## src/rtl/inject_port_arbiter.sv

```systemverilog
// Injection-port arbiter: packet-level round-robin among local requesters,
// wormhole lock from head to tail, per-VC credit flow control toward the router.
module inject_port_arbiter #(
  parameter int NUM_REQ    = 4,
  parameter int NUM_VCS    = 2,
  parameter int BUF_SIZE   = 8,
  parameter int DATA_WIDTH = 64,
  localparam int VCW = (NUM_VCS > 1) ? $clog2(NUM_VCS) : 1,
  localparam int CW  = 3 + VCW + DATA_WIDTH
) (
  input  logic                          clk,
  input  logic                          reset,
  input  logic [NUM_REQ-1:0]            req_valid,
  input  logic [NUM_REQ-1:0]            req_head,
  input  logic [NUM_REQ-1:0]            req_tail,
  input  logic [NUM_REQ*VCW-1:0]        req_vc,
  input  logic [NUM_REQ*DATA_WIDTH-1:0] req_data,
  output logic [NUM_REQ-1:0]            req_ready,
  output logic [CW-1:0]                 channel_out,
  input  logic [VCW:0]                  flow_ctrl_in,
  output logic                          busy,
  output logic                          error
);

  localparam int          CRW = $clog2(BUF_SIZE + 1);
  localparam int          PW  = (NUM_REQ > 1) ? $clog2(NUM_REQ) : 1;
  localparam int unsigned NR  = NUM_REQ;
  localparam int unsigned NV  = NUM_VCS;

  typedef enum logic {IDLE, LOCKED} state_t;

  state_t           state_q, state_d;
  logic [PW-1:0]    rr_ptr_q, rr_ptr_d;
  logic [PW-1:0]    owner_q, owner_d;
  logic [VCW-1:0]   lock_vc_q, lock_vc_d;
  logic [CRW-1:0]   credit_q [NUM_VCS];
  logic [CRW-1:0]   credit_d [NUM_VCS];
  logic [CW-1:0]    channel_q, channel_d;
  logic             error_q, error_d;

  logic [VCW-1:0]   head_vc [NUM_REQ];
  logic [NUM_REQ-1:0] eligible;
  logic             accept;
  logic [PW-1:0]    sel;
  logic [PW-1:0]    scan;
  logic [VCW-1:0]   send_vc;
  logic [VCW-1:0]   ret_vc;

  assign ret_vc = flow_ctrl_in[VCW:1];

  always_comb begin
    for (int unsigned i = 0; i < NR; i++) begin
      head_vc[i]  = req_vc[i*VCW +: VCW];
      eligible[i] = req_valid[i] && req_head[i] && (32'(head_vc[i]) < NV) &&
                    (credit_q[head_vc[i]] != '0);
    end
  end

  // Grant search starts at rr_ptr and wraps; in LOCKED only the owner can go.
  always_comb begin
    accept  = 1'b0;
    sel     = owner_q;
    send_vc = lock_vc_q;
    scan    = '0;
    if (state_q == IDLE) begin
      for (int unsigned k = 0; k < NR; k++) begin
        scan = PW'((32'(rr_ptr_q) + k) % NR);
        if (!accept && eligible[scan]) begin
          accept  = 1'b1;
          sel     = scan;
          send_vc = head_vc[scan];
        end
      end
    end else begin
      accept = req_valid[owner_q] && (credit_q[lock_vc_q] != '0);
    end
  end

  always_comb begin
    state_d    = state_q;
    rr_ptr_d   = rr_ptr_q;
    owner_d    = owner_q;
    lock_vc_d  = lock_vc_q;
    error_d    = error_q;
    req_ready  = '0;
    channel_d  = channel_q;
    channel_d[0] = 1'b0;

    if (accept) begin
      req_ready[sel]                       = 1'b1;
      channel_d[0]                         = 1'b1;
      channel_d[1]                         = (state_q == IDLE);
      channel_d[2]                         = req_tail[sel];
      channel_d[3 +: VCW]                  = send_vc;
      channel_d[3+VCW +: DATA_WIDTH]       = req_data[sel*DATA_WIDTH +: DATA_WIDTH];
    end

    case (state_q)
      IDLE: begin
        if (|(req_valid & ~req_head)) error_d = 1'b1;
        if (accept) begin
          if (req_tail[sel]) begin
            rr_ptr_d = PW'((32'(sel) + 1) % NR);
          end else begin
            state_d   = LOCKED;
            owner_d   = sel;
            lock_vc_d = send_vc;
          end
        end
      end
      LOCKED: begin
        if (req_valid[owner_q] && req_head[owner_q]) error_d = 1'b1;
        if (accept && req_tail[owner_q]) begin
          state_d  = IDLE;
          rr_ptr_d = PW'((32'(owner_q) + 1) % NR);
        end
      end
      default: state_d = IDLE;
    endcase

    // A send and a return on the same VC cancel; a return into a full counter saturates.
    for (int unsigned v = 0; v < NV; v++) begin
      credit_d[v] = credit_q[v];
      if (accept && (32'(send_vc) == v) && !(flow_ctrl_in[0] && (32'(ret_vc) == v))) begin
        credit_d[v] = credit_q[v] - CRW'(1);
      end else if (flow_ctrl_in[0] && (32'(ret_vc) == v) && !(accept && (32'(send_vc) == v))) begin
        if (credit_q[v] == CRW'(BUF_SIZE)) error_d = 1'b1;
        else credit_d[v] = credit_q[v] + CRW'(1);
      end
    end
  end

  always_ff @(posedge clk) begin
    if (reset) begin
      state_q   <= IDLE;
      rr_ptr_q  <= '0;
      owner_q   <= '0;
      lock_vc_q <= '0;
      error_q   <= 1'b0;
      channel_q <= '0;
      for (int unsigned v = 0; v < NV; v++) credit_q[v] <= CRW'(BUF_SIZE);
    end else begin
      state_q   <= state_d;
      rr_ptr_q  <= rr_ptr_d;
      owner_q   <= owner_d;
      lock_vc_q <= lock_vc_d;
      error_q   <= error_d;
      channel_q <= channel_d;
      for (int unsigned v = 0; v < NV; v++) credit_q[v] <= credit_d[v];
    end
  end

  assign channel_out = channel_q;
  assign busy        = (state_q == LOCKED);
  assign error       = error_q;

endmodule

```

## config.mk

```make
export PLATFORM = asap7
export DESIGN_NAME = inject_port_arbiter
export DESIGN_NICKNAME = d
export VERILOG_FILES = /design/src/rtl/inject_port_arbiter.sv
export SDC_FILE = /design/constraint.sdc
export NUM_CORES = 1
export LEC_CHECK = 0
export ABC_CLOCK_PERIOD_IN_PS = 1075
export BUFFER_PORTS_ARGS = -buffer_cell BUFx2_ASAP7_75t_R
export CELL_PAD_IN_SITES_DETAIL_PLACEMENT = 1
export CELL_PAD_IN_SITES_GLOBAL_PLACEMENT = 2
export CORE_UTILIZATION = 30
export CORNER = TC
export CTS_CLUSTER_SIZE = 20
export DETAILED_ROUTE_END_ITERATION = 8
export MAX_ROUTING_LAYER = M5
export PLACE_DENSITY_LB_ADDON = 0.15
export SYNTH_ARGS = -nofsm -noshare
export SYNTH_HDL_FRONTEND = slang
export SYNTH_SLANG_ARGS = --single-unit
```

## constraint.sdc

```tcl
# times in ps, capacitances in fF
create_clock -name clk -period 1075 [get_ports clk]
set_clock_uncertainty 5 [all_clocks]
set_input_delay 107.5 -clock clk [delete_from_list [all_inputs] [get_ports clk]]
set_output_delay 107.5 -clock clk [all_outputs]
set_load 0.5 [all_outputs]
```

==> results.md, run 1 <==
* Status: finished, final reports clean
* Vias in the first global route at ~8,700
* DRC errors left at 0
* Unique cell type count in the Yosys netlist at 34
* Final period utilization at 0.6779
* Worst hold-check path type: in -> reg
* Share of layout cells above drive strength 1 at 0.5480
* Avg Inst Size Synth at 0.1126 sq um
* Worst slew margin at 0.09343
* Critical-path top delay cell: AOI211x1
* Post-CTS sizing at 0
* Setup violators final at 0
* FP Rows at 66
* Max-slew violation count at 0
* FF+latch count, synth at 84
* First-pass GRT wire length at 5.175 mm
* Net Count, Synth at between 1,000 and 1,500
* M4 wire len at approximately 260 um
* Fillers at 2,200
* Critical Path End Type: primary output
* RSZ-0062 raised after global routing: false
* Placer Congestion at 0.6200
* DR vias at 9,380
* Pre-Repair DR Iteration Count at 4
* Worst Tran Pin Value at 290.1 ps
* Wire length on M3 at between 1 and 1.5 mm
* Pin count of the biggest net entering global routing at 74
* Initial Utilization at 0.3044
* Reg2Reg Depth at 11
* Detail Route Antenna Nets at 0
* Max incr delay on CP at 91 ps
* Clock latency on the worst-skew pair at ~67 ps
* Final hold violation count at 0
* HP Start: reset
* Reg clk slew, reported paths at between 20 and 30 ps
* Routed WL at between 3 and 4 mm
* Period minus WS final at about 730 ps
* Sequential area share after synthesis at 0.2519
* Die Ht at 20.00 um
* Width of the die at 20.00 um
* GRT Util Overall at 0.1346
* Via-to-Cell Ratio at 7.227
* Layout Nets at 1,439
* Cell Area, Placed at 121.9 sq um
* Wl on M2 at 1.439 mm
* CTS buffer count at 9
* Die Area at 400.2 sq um
* H-tree levels at 3
* CTS Root Cell: BUFx4
* Hold path depth at 2
* Routed len/inst at 2.700 um
* CP startpoint: credit_q[0][1]
* Startpoint Class: flip-flop
* Non-Filler Instances at 1,298
* Max cap viols at 0
* Most frequent CP cell: AND3x1
* Worst vdd ir at 2163 uV
* Arr. time, crit path at slightly above 600 ps
* Peak Freq at between 1 and 1.5 GHz
* Cts hold-fix bufs at 0
* Fin Setup TNS at 0 ps
* Cell count after synthesis at 864
* Post-CTS Setup Inserts at 0
* P&R area growth vs syn at 27.69%
* Reg2reg start: credit_q[0][1]
* PortBufs at 349
* Clock Path Buffers at 2
* Diode count at 0
* R2R Setup Slk at 428 ps
* Crit-path max FO at 71
* Gr ovfl total at 0
* CTS tree: done
* Setup ws final at 346.2 ps
* Static Leakage at 0.1036 uW
* Design area at 124.2 sq um
* Overall Power at 913.3 uW
* CP Class: reg -> out
* Detailed Route Iter0 Violations at between 100 and 150
* DP Cell Count at approximately 1,300
* Top Metal Used: M5
* Boundary Pins at 350
* CP cell instances: AND4x1 > AOI211x1 > OA33x2 > AND3x1 > OA211x2 > OAI21x1 > BUFx3 > AND3x1 > BUFx2
* Core area at 319.5 sq um
* Synth warn at 1
* Dpl ws at approximately 420 ps
* Worst path required time at a little under 1000 ps
* Pwr Density at 7355 nW/um^2
* Post-synthesis instance area at 97.25 sq um
* CTS Sinks at 84
* Dpl hpwl at ~2.6 mm
-- registers in the layout (all words and copies together), names as in the netlist, named ones only --
signal,count
channel_out,68
credit_q,8
owner_q,2
rr_ptr_q,2
busy,1
error,1
lock_vc_q,1
-- worst max-delay path: cells and delay by family, from the launching register on --
kind	cells	cell delay [ps]
simple gates	3	136
buf+inv	2	101
compound gates	4	216
flops	1	73
-- cell usage in the layout, fill, tap and decap left out, types with 3 or more instances in the layout --
cell / n
AND5x1: 6
AO221x1: 5
OR3x1: 7
BUFx4: 9
OA211x2: 18
AND2x2: 86
OAI21x1: 7
AOI21x1: 5
AOI22x1: 3
AO21x1: 145
OA21x2: 138
AOI211x1: 8
BUFx3: 7
OR4x1: 13
AND3x1: 17
INVx1: 101
AND4x1: 7
OR2x2: 4
AO211x2: 5
AO22x1: 68
NAND2x1: 40
BUFx2: 349
DFFHQNx1: 84
XNOR2x2: 6
NOR2x1: 6
-- through the flow --
step           hold WS [ps]  utilization
6_report              54.96       0.3887
5_1_grt               49.93       0.3887
4_1_cts               50.69       0.3887
3_5_place_dp          70.55       0.3816
3_3_place_gp          69.75       0.3816
2_1_floorplan         62.33            -
-- cell usage after synthesis --
cell type	count	area (sq um)
AO31x2	1	0.2333
OA31x2	2	0.4374
XOR2x2	1	0.1604
AO21x1	145	12.68
AND5x1	6	0.6998
NOR3x1	2	0.3208
OR4x1	13	1.327
NAND2x1	40	3.499
INVx1	102	4.461
OA33x2	2	0.2916
AO22x1	68	8.923
BUFx6f	2	0.2916
OR3x2	1	0.1021
OAI21x1	7	0.8165
OA221x2	1	0.2333
OR2x2	4	0.3499
OR3x1	7	0.6124
OA211x2	18	2.100
BUFx2	68	4.957
AND4x2	1	0.1166
AOI211x1	8	1.400
AO221x1	5	0.7290
XNOR2x2	6	0.9623
AOI22x1	3	0.4374
AND4x1	7	0.7144
AND2x2	86	7.523
DFFHQNx1	84	24.49
OR5x1	1	0.1166
OA21x2	138	14.08
AND3x1	17	1.487
AOI21x1	5	0.5832
FAx1	2	0.4082
AO211x2	5	1.166
NOR2x1	6	0.5249
-- area by class of cell --
| type | instances | area [sq um] | share of cell area |
|---|---|---|---|
| sequential | 84 | 24.49 | 0.1973 |
| tap | 132 | 3.849 | 0.03100 |
| inverter | 102 | 4.476 | 0.03605 |
| clock buffer | 13 | 1.793 | 0.01444 |
| timing repair buffer | 356 | 26.05 | 0.2098 |
| multi-input combinational | 608 | 63.04 | 0.5077 |
| clock inverter | 3 | 0.4666 | 0.003757 |
-- where the power goes --
group | total [uW] | internal, uW | switching [uW]
Clock | 68.2 | 33.0 | 35.1
Combinational | 662 | 337 | 325
Sequential | 183 | 162 | 21.9
Total | 913 | 532 | 382
-- routing by layer --
layer,track usage,vias up
M2,0.2383,4928
M1,-,3634
M7,-,-
M5,0.05739,0
M6,-,0
M3,0.1862,558
M4,0.02779,260
-- final timing paths --
kind | endpoint
max | req_ready[1]
min | busy
max reg2reg | channel_out[37]
min reg2reg | credit_q[0][3]
-- logic make-up (layout without fill, tap and decap cells) --
logic type / count (synthesis) / after routing / synth area share
flip-flops: 84 / 84 / 0.2519
buffers and inverters: 172 / 474 / 0.09985
AND/OR/NAND/NOR: 191 / 191 / 0.1789
XOR/XNOR: 7 / 7 / 0.01154
adder cells (fa/ha/maj): 2 / 2 / 0.004198
AO/OA/AOI/OAI: 408 / 408 / 0.4537
No activity file was read; power rests on OpenSTA's default activity.
==> run 2, diff against run 1 <==
Settings changed: ABC_CLOCK_PERIOD_IN_PS 1075 to 580, CORE_UTILIZATION 30 to 25.
Clock period 1075 ps to 580 ps, I/O delays scaled along.
==> run 2 against run 1 <==
Die area is 18% higher. Sequential share of layout area decreased by 0.50 points. Global-route usage decreased by 1.2 points. Final area rose by 2.6%. Register-to-register slack got worse by 380 ps. Utilization is 5.5 points lower. First-iteration DRC count is 6.0% higher. Sequential cell count unchanged.
==> results.md, run 2 (same netlist as run 1, synthesis figures left out) <==
* Core area at 382.1 sq um (was 319.5 sq um)
* CTS buffer count at 9 (unchanged)
* Arr. time, crit path at 493 ps (was 616 ps)
* Dpl hpwl at 2.889 mm (was 2.609 mm)
* Period minus WS final at around 560 ps
* Critical Path End Type: primary output (unchanged)
* Routed WL at 3.763 mm (was 3.504 mm)
* Utilization after layout at 0.3336 (was 0.3887)
* Max-slew violation count at 0 (unchanged)
* Max cap viols at 0 (unchanged)
* Wl on M2 at 1.544 mm (was 1.439 mm)
* Detail Route Antenna Nets at 0 (unchanged)
* Placer Congestion at 0.6045 (was 0.6200)
* Worst vdd ir at 3697 uV (was 2163 uV)
* Diode count at 0 (unchanged)
* M4 wire len at 292 um (was 257 um)
* Max reg flops at 68 (unchanged)
* Worst slew margin at 0.3917 (was 0.09343)
* Status: finished, final reports clean (unchanged)
* Die Area at 471.8 sq um (was 400.2 sq um)
* Dpl ws at 23.12 ps (was 422.1 ps)
* Vias in the first global route at 9,024 (was 8,728)
* GRT Util Overall at 0.1223 (was 0.1346)
* First-pass GRT wire length at 5.451 mm (was 5.175 mm)
* P_int at 1006 uW (was 531.6 uW)
* Worst hold-check path type: in -> reg (unchanged)
* Reg2reg start: credit_q[0][3] (was credit_q[0][1])
* Cts hold-fix bufs at 0 (unchanged)
* DP Cell Count at 1,314 (was 1,282)
* Most frequent cells in the layout: 350 x BUFx2, 145 x AO21x1, 138 x OA21x2 (was 349 x BUFx2, 145 x AO21x1, 138 x OA21x2)
* DR vias at 9,376 (was 9,380)
* CP Class: reg -> out (unchanged)
* Clock power share at 0.065 (was 0.075)
* Power share of the sequential group at 0.194 (was 0.201)
* P&R area growth vs syn at 31.06% (was 27.69%)
* Setup violators final at 0 (unchanged)
* Via-to-Cell Ratio at 6.997 (was 7.227)
* Worst hold slack at 5.553 ps (was 54.96 ps)
* Boundary Pins at 350 (unchanged)
* DRC errors left at 0 (unchanged)
* Detailed Route Iter0 Violations at 124 (was 117)
* Gr ovfl total at 0 (unchanged)
* Pwr Density at 13,600 nW/um^2 (was 7355 nW/um^2)
* FP Rows at 72 (was 66)
* Pre-Repair DR Iteration Count at 4 (unchanged)
* CP startpoint: credit_q[0][3] (was credit_q[0][1])
* Setup ws final at 23.87 ps (was 346.2 ps)
* Crit-path max FO at 23 (was 71)
* CTS Sinks at 84 (unchanged)
* Static Leakage at 0.1086 uW (was 0.1036 uW)
* Comb pwr share at 0.741 (was 0.724)
* Commonest non-fill, non-tap cell in the layout: BUFx2 (unchanged)
* Initial Utilization at 0.2545 (was 0.3044)
* Final hold violation count at 0 (unchanged)
* Wire length on M3 at 1.569 mm (was 1.482 mm)
* Final period utilization at 0.9588
* Routed len/inst at 2.808 um (was 2.700 um)
* RSZ-0062 raised after global routing: false (unchanged)
* Non-Filler Instances at 1,340 (was 1,298)
* Clock Path Buffers at 2 (unchanged)
* Top Metal Used: M5 (unchanged)
* Reg2Reg Depth at 11 (unchanged)
* Pin count of the biggest net entering global routing at 68 (was 74)
* Die Ht at 21.72 um (was 20.00 um)
* Layout Nets at 1,469 (was 1,439)
* Worst Tran Pin Value at 194.7 ps (was 290.1 ps)
* H-tree levels at 3 (unchanged)
* CTS Root Cell: BUFx4 (unchanged)
* Worst reg2reg path endpoint: channel_out[37] (unchanged)
* Fin Setup TNS at 0 ps (unchanged)
* Startpoint Class: flip-flop (unchanged)
* Peak Freq at 1.798 GHz
* Sw Share at 0.4192 (was 0.4178)
* Clock latency on the worst-skew pair at 69 ps (was 67 ps)
* Worst path required time at 517 ps (was 963 ps)
* R2R Setup Slk at 50 ps (was 428 ps)
* CP Capture Point: req_ready[1] (unchanged)
* PortBufs at 349 (unchanged)
* Reg clk slew, reported paths at 27 ps (was 28 ps)
* CTS tree: done (unchanged)
* Width of the die at 21.72 um (was 20.00 um)
* Switching power at 726.5 uW (was 381.6 uW)
* Share of layout cells above drive strength 1 at 0.5627 (was 0.5480)
run 2: critical path, stage by stage (launching register included):
cell,delay (ps)
DFFHQNx1,63
AND4x2,54
BUFx3,29
AO211x2,43
NAND2x1,22
OA211x2,35
OR4x1,45
OAI21x1,38
BUFx6f,35
AND3x1,29
BUFx2,19
run 2: repair_timing:
item,CTS,global route
resized for setup,4,4
setup endpoints to repair,4,4
hold endpoints to repair,0,0
setup buffers,3,7
pin swaps,4,3
run 2: worst min path at each step:
stage / endpoint / cells past startpoint / startpoint / slack, ps
final: busy / 2 / reset / 6
after global routing: busy / 2 / reset / 1
after CTS: busy / 2 / reset / 2
after detailed placement: lock_vc_q / 1 / lock_vc_q / 70
after global placement: credit_q[0][3] / 2 / credit_q[0][3] / 69
after floorplan: flip-flop / 1 / lock_vc_q / 62
run 2: routing by layer:
metal,vias to the layer above,track usage
M6,0,-
M3,542,0.1672
M2,4893,0.2127
M5,0,0.05501
M1,3693,-
M4,248,0.02958
M7,-,-
run 2: final cells by class:
type	count	area [sq um]
fill	2427	254.7
tap	144	4.199
timing repair buffer	386	29.35
clock buffer	14	1.545
multi-input combinational	608	63.19
sequential	84	24.51
clock inverter	2	0.1750
inverter	102	4.491
run 2: power by group through the flow:
stage          sequential (uW)  clock, uW  combinational (uW)
6_report                   336        113                1280
5_1_grt                    340        123                1360
4_1_cts                    337        117                1290
3_5_place_dp               345          0                1280
3_3_place_gp               345          0                1290
2_1_floorplan              334          0                1050
run 2: stage by stage:
stage	cell area, sq um	power [uW]
2_1_floorplan	97.25	1389
3_3_place_gp	124.4	1633
3_5_place_dp	124.4	1629
4_1_cts	126.6	1745
5_1_grt	127.5	1822
6_report	127.5	1733
==> run 3, diff against run 2 <==
Settings changed: PLACE_DENSITY_LB_ADDON 0.15 to 0.3.
==> run 3 against run 2 <==
Total power down 1.9%. Hold slack better by 18 ps. Final area down 1.3%. Die area unchanged. Sequential share of layout area up 0.24 points. Worst setup slack better by 6.1 ps. Utilization down 0.43 points. Non-clock buffer count down 12. Largest power group unchanged. Critical path depth unchanged. Global-route usage down 0.22 points. Final cell count down 1.0%.
==> results.md, run 3 (same netlist as run 1, synthesis figures left out) <==
* Dpl hpwl at 2.837 mm (was 2.889 mm)
* M4 wire len at 347 um (was 292 um)
* Width of the die at 21.72 um (unchanged)
* P_int at 979.9 uW (was 1006 uW)
* Wl on M2 at 1.484 mm (was 1.544 mm)
* CTS Root Cell: BUFx4 (unchanged)
* Layout Nets at 1,457 (was 1,469)
* CP Class: reg -> out (unchanged)
* Worst Hold End: channel_out[33] (was busy)
* CP cell instances: AND4x2 > BUFx3 > AO211x2 > AOI211x1 > OA31x2 > OR4x1 > OAI21x1 > BUFx10 > AND3x1 > BUFx2 (was AND4x2 > BUFx3 > AO211x2 > NAND2x1 > OA211x2 > OR4x1 > OAI21x1 > BUFx6f > AND3x1 > BUFx2)
* Worst path required time at 517 ps (about the same)
* Initial Utilization at 0.2545 (unchanged)
* Arr. time, crit path at 487 ps (was 493 ps)
* Max cap viols at 0 (unchanged)
* Routed len/inst at 2.794 um (was 2.808 um)
* Sw Share at 0.4235 (was 0.4192)
* Detail Route Antenna Nets at 0 (unchanged)
* Reg2Reg Depth at 11 (unchanged)
* Worst hold-check path type: in -> reg (unchanged)
* Via-to-Cell Ratio at 7.098 (was 6.997)
* DRC errors left at 0 (unchanged)
* Placer Congestion at 0.6132 (was 0.6045)
* Clock latency on the worst-skew pair at 68 ps (was 69 ps)
* Design area at 125.8 sq um (was 127.5 sq um)
* Final period utilization at 0.9483 (was 0.9588)
* Pwr Density at 13,510 nW/um^2 (was 13,600 nW/um^2)
* Vias in the first global route at 8,947 (was 9,024)
* Die Ht at 21.72 um (unchanged)
* Critical-path top delay cell: DFFHQNx1 (unchanged)
* FP Rows at 72 (unchanged)
* Worst vdd ir at 5734 uV (was 3697 uV)
* Top Metal Used: M5 (unchanged)
* R2R Setup Slk at 55 ps (was 50 ps)
* Switching power at 720.0 uW (was 726.5 uW)
* Final hold violation count at 0 (unchanged)
* Setup violators final at 0 (unchanged)
* Wire length on M3 at 1.584 mm (was 1.569 mm)
* Boundary Pins at 350 (unchanged)
* Detailed Route Iter0 Violations at 99 (was 124)
* Worst slew margin at 0.4021 (was 0.3917)
* Status: finished, final reports clean (unchanged)
* Comb pwr share at 0.744 (was 0.741)
* Critical Path End Type: primary output (unchanged)
* Gr ovfl total at 0 (unchanged)
* PortBufs at 349 (unchanged)
* Diode count at 0 (unchanged)
* Max-slew violation count at 0 (unchanged)
* H-tree levels at 3 (unchanged)
* RSZ-0062 raised after global routing: false (unchanged)
* Pre-Repair DR Iteration Count at 4 (unchanged)
* GRT Util Overall at 0.1201 (was 0.1223)
* CTS Sinks at 84 (unchanged)
* Reg clk slew, reported paths at 28 ps (was 27 ps)
* Crit-path max FO at 51 (was 23)
* Most frequent cells in the layout: 352 x BUFx2, 145 x AO21x1, 138 x OA21x2 (was 350 x BUFx2, 145 x AO21x1, 138 x OA21x2)
* First-pass GRT wire length at 5.395 mm (was 5.451 mm)
* CTS buffer count at 9 (unchanged)
* Commonest non-fill, non-tap cell in the layout: BUFx2 (unchanged)
* Reg2reg start: rr_ptr_q[0] (was credit_q[0][3])
* Period minus WS final at 550.0 ps (was 556.1 ps)
* DR vias at 9,412 (was 9,376)
* Pin count of the biggest net entering global routing at 72 (was 68)
* HP Start: req_data[29] (was reset)
* Power share of the sequential group at 0.199 (was 0.194)
* Startpoint Class: flip-flop (unchanged)
* Static Leakage at 0.1060 uW (was 0.1086 uW)
* Worst reg2reg path endpoint: channel_out[52] (was channel_out[37])
* Cell Area, Placed at 123.9 sq um (was 124.4 sq um)
* Peak Freq at 1.818 GHz (was 1.798 GHz)
* Worst Tran Pin Value at 191.3 ps (was 194.7 ps)
* Share of layout cells above drive strength 1 at 0.5550 (was 0.5627)
* CTS tree: done (unchanged)
* Hold path depth at 3 (was 2)
* Routed WL at 3.705 mm (was 3.763 mm)
* Max reg flops at 68 (unchanged)
* Max incr delay on CP at 67 ps (was 63 ps)
* Clock power share at 0.057 (was 0.065)
* Die Area at 471.8 sq um (unchanged)
* Clock Path Buffers at 2 (unchanged)
* P&R area growth vs syn at 29.37% (was 31.06%)
* Core area at 382.1 sq um (unchanged)
* Fin Setup TNS at 0 ps (unchanged)
-- run 3: changes by cell type in the layout (fill, tap and decap cells not counted), moves of 2 or more --
cell / before / now
BUFx3: 25 / 14
BUFx4f: 4 / 1
BUFx2: 350 / 352
BUFx6f: 11 / 9
-- run 3: how the worst max path moves through the flow --
stage | startpoint | to | slack [ps] | cells past startpoint
4_1_cts | credit_q[0][2] | req_ready[0] | 1 | 9
6_report | credit_q[0][0] | req_ready[1] | 30 | 10
3_5_place_dp | credit_q[0][0] | channel_out[16] | 33 | 11
5_1_grt | credit_q[0][0] | req_ready[1] | 6 | 10
2_1_floorplan | credit_q[0][1] | credit_q[1][2] | 79 | 16
3_3_place_gp | credit_q[0][2] | channel_out[49] | 37 | 11
-- run 3: repair_timing --
action,in CTS,in global routing
setup buffers,2,2
gates resized for setup,0,1
pin swaps,2,2
endpoints found under the hold margin,0,1
setup endpoints to repair,4,4
hold buffers,0,1
-- run 3: cell type report --
class / count / area (sq um)
clock inverter: 2 / 0.1458
clock buffer: 12 / 1.181
sequential: 84 / 24.49
fill: 2421 / 256.3
multi-input combinational: 608 / 63.06
tap: 144 / 4.199
timing repair buffer: 374 / 28.26
inverter: 102 / 4.476
-- run 3: power groups by stage --
stage	Combinational (uW)	Sequential [uW]	Clock, uW
2_1_floorplan	1050	334	0
6_report	1260	338	97.7
4_1_cts	1280	339	101
3_3_place_gp	1270	347	0
3_5_place_dp	1270	347	0
5_1_grt	1340	343	106
-- run 3: through the flow --
| stage | setup WS, ps | util | cells | power (uW) | hold slack (ps) |
|---|---|---|---|---|---|
| 2_1_floorplan | 78.83 | - | 864 | 1389 | 62.33 |
| 3_3_place_gp | 37.45 | 0.3242 | 1307 | 1617 | 70.44 |
| 3_5_place_dp | 33.49 | 0.3242 | 1307 | 1620 | 70.37 |
| 4_1_cts | 1.065 | 0.3283 | 1323 | 1718 | 1.692 |
| 5_1_grt | 5.718 | 0.3293 | 1326 | 1784 | 15.73 |
| 6_report | 30.01 | 0.3293 | 1326 | 1700 | 23.33 |
-- run 3: critical path: cells and delay by family, from the launching register on --
family          cells  cell delay [ps]
buf+inv             3               89
simple gates        3              126
compound gates      4              126
flops               1               67
-- run 3: metal layers --
metal  vias to the layer above  GRT usage
M4                         229    0.03520
M6                           0          -
M1                        3668          -
M7                           -          -
M3                         575     0.1681
M2                        4940     0.2053
M5                           0    0.04655
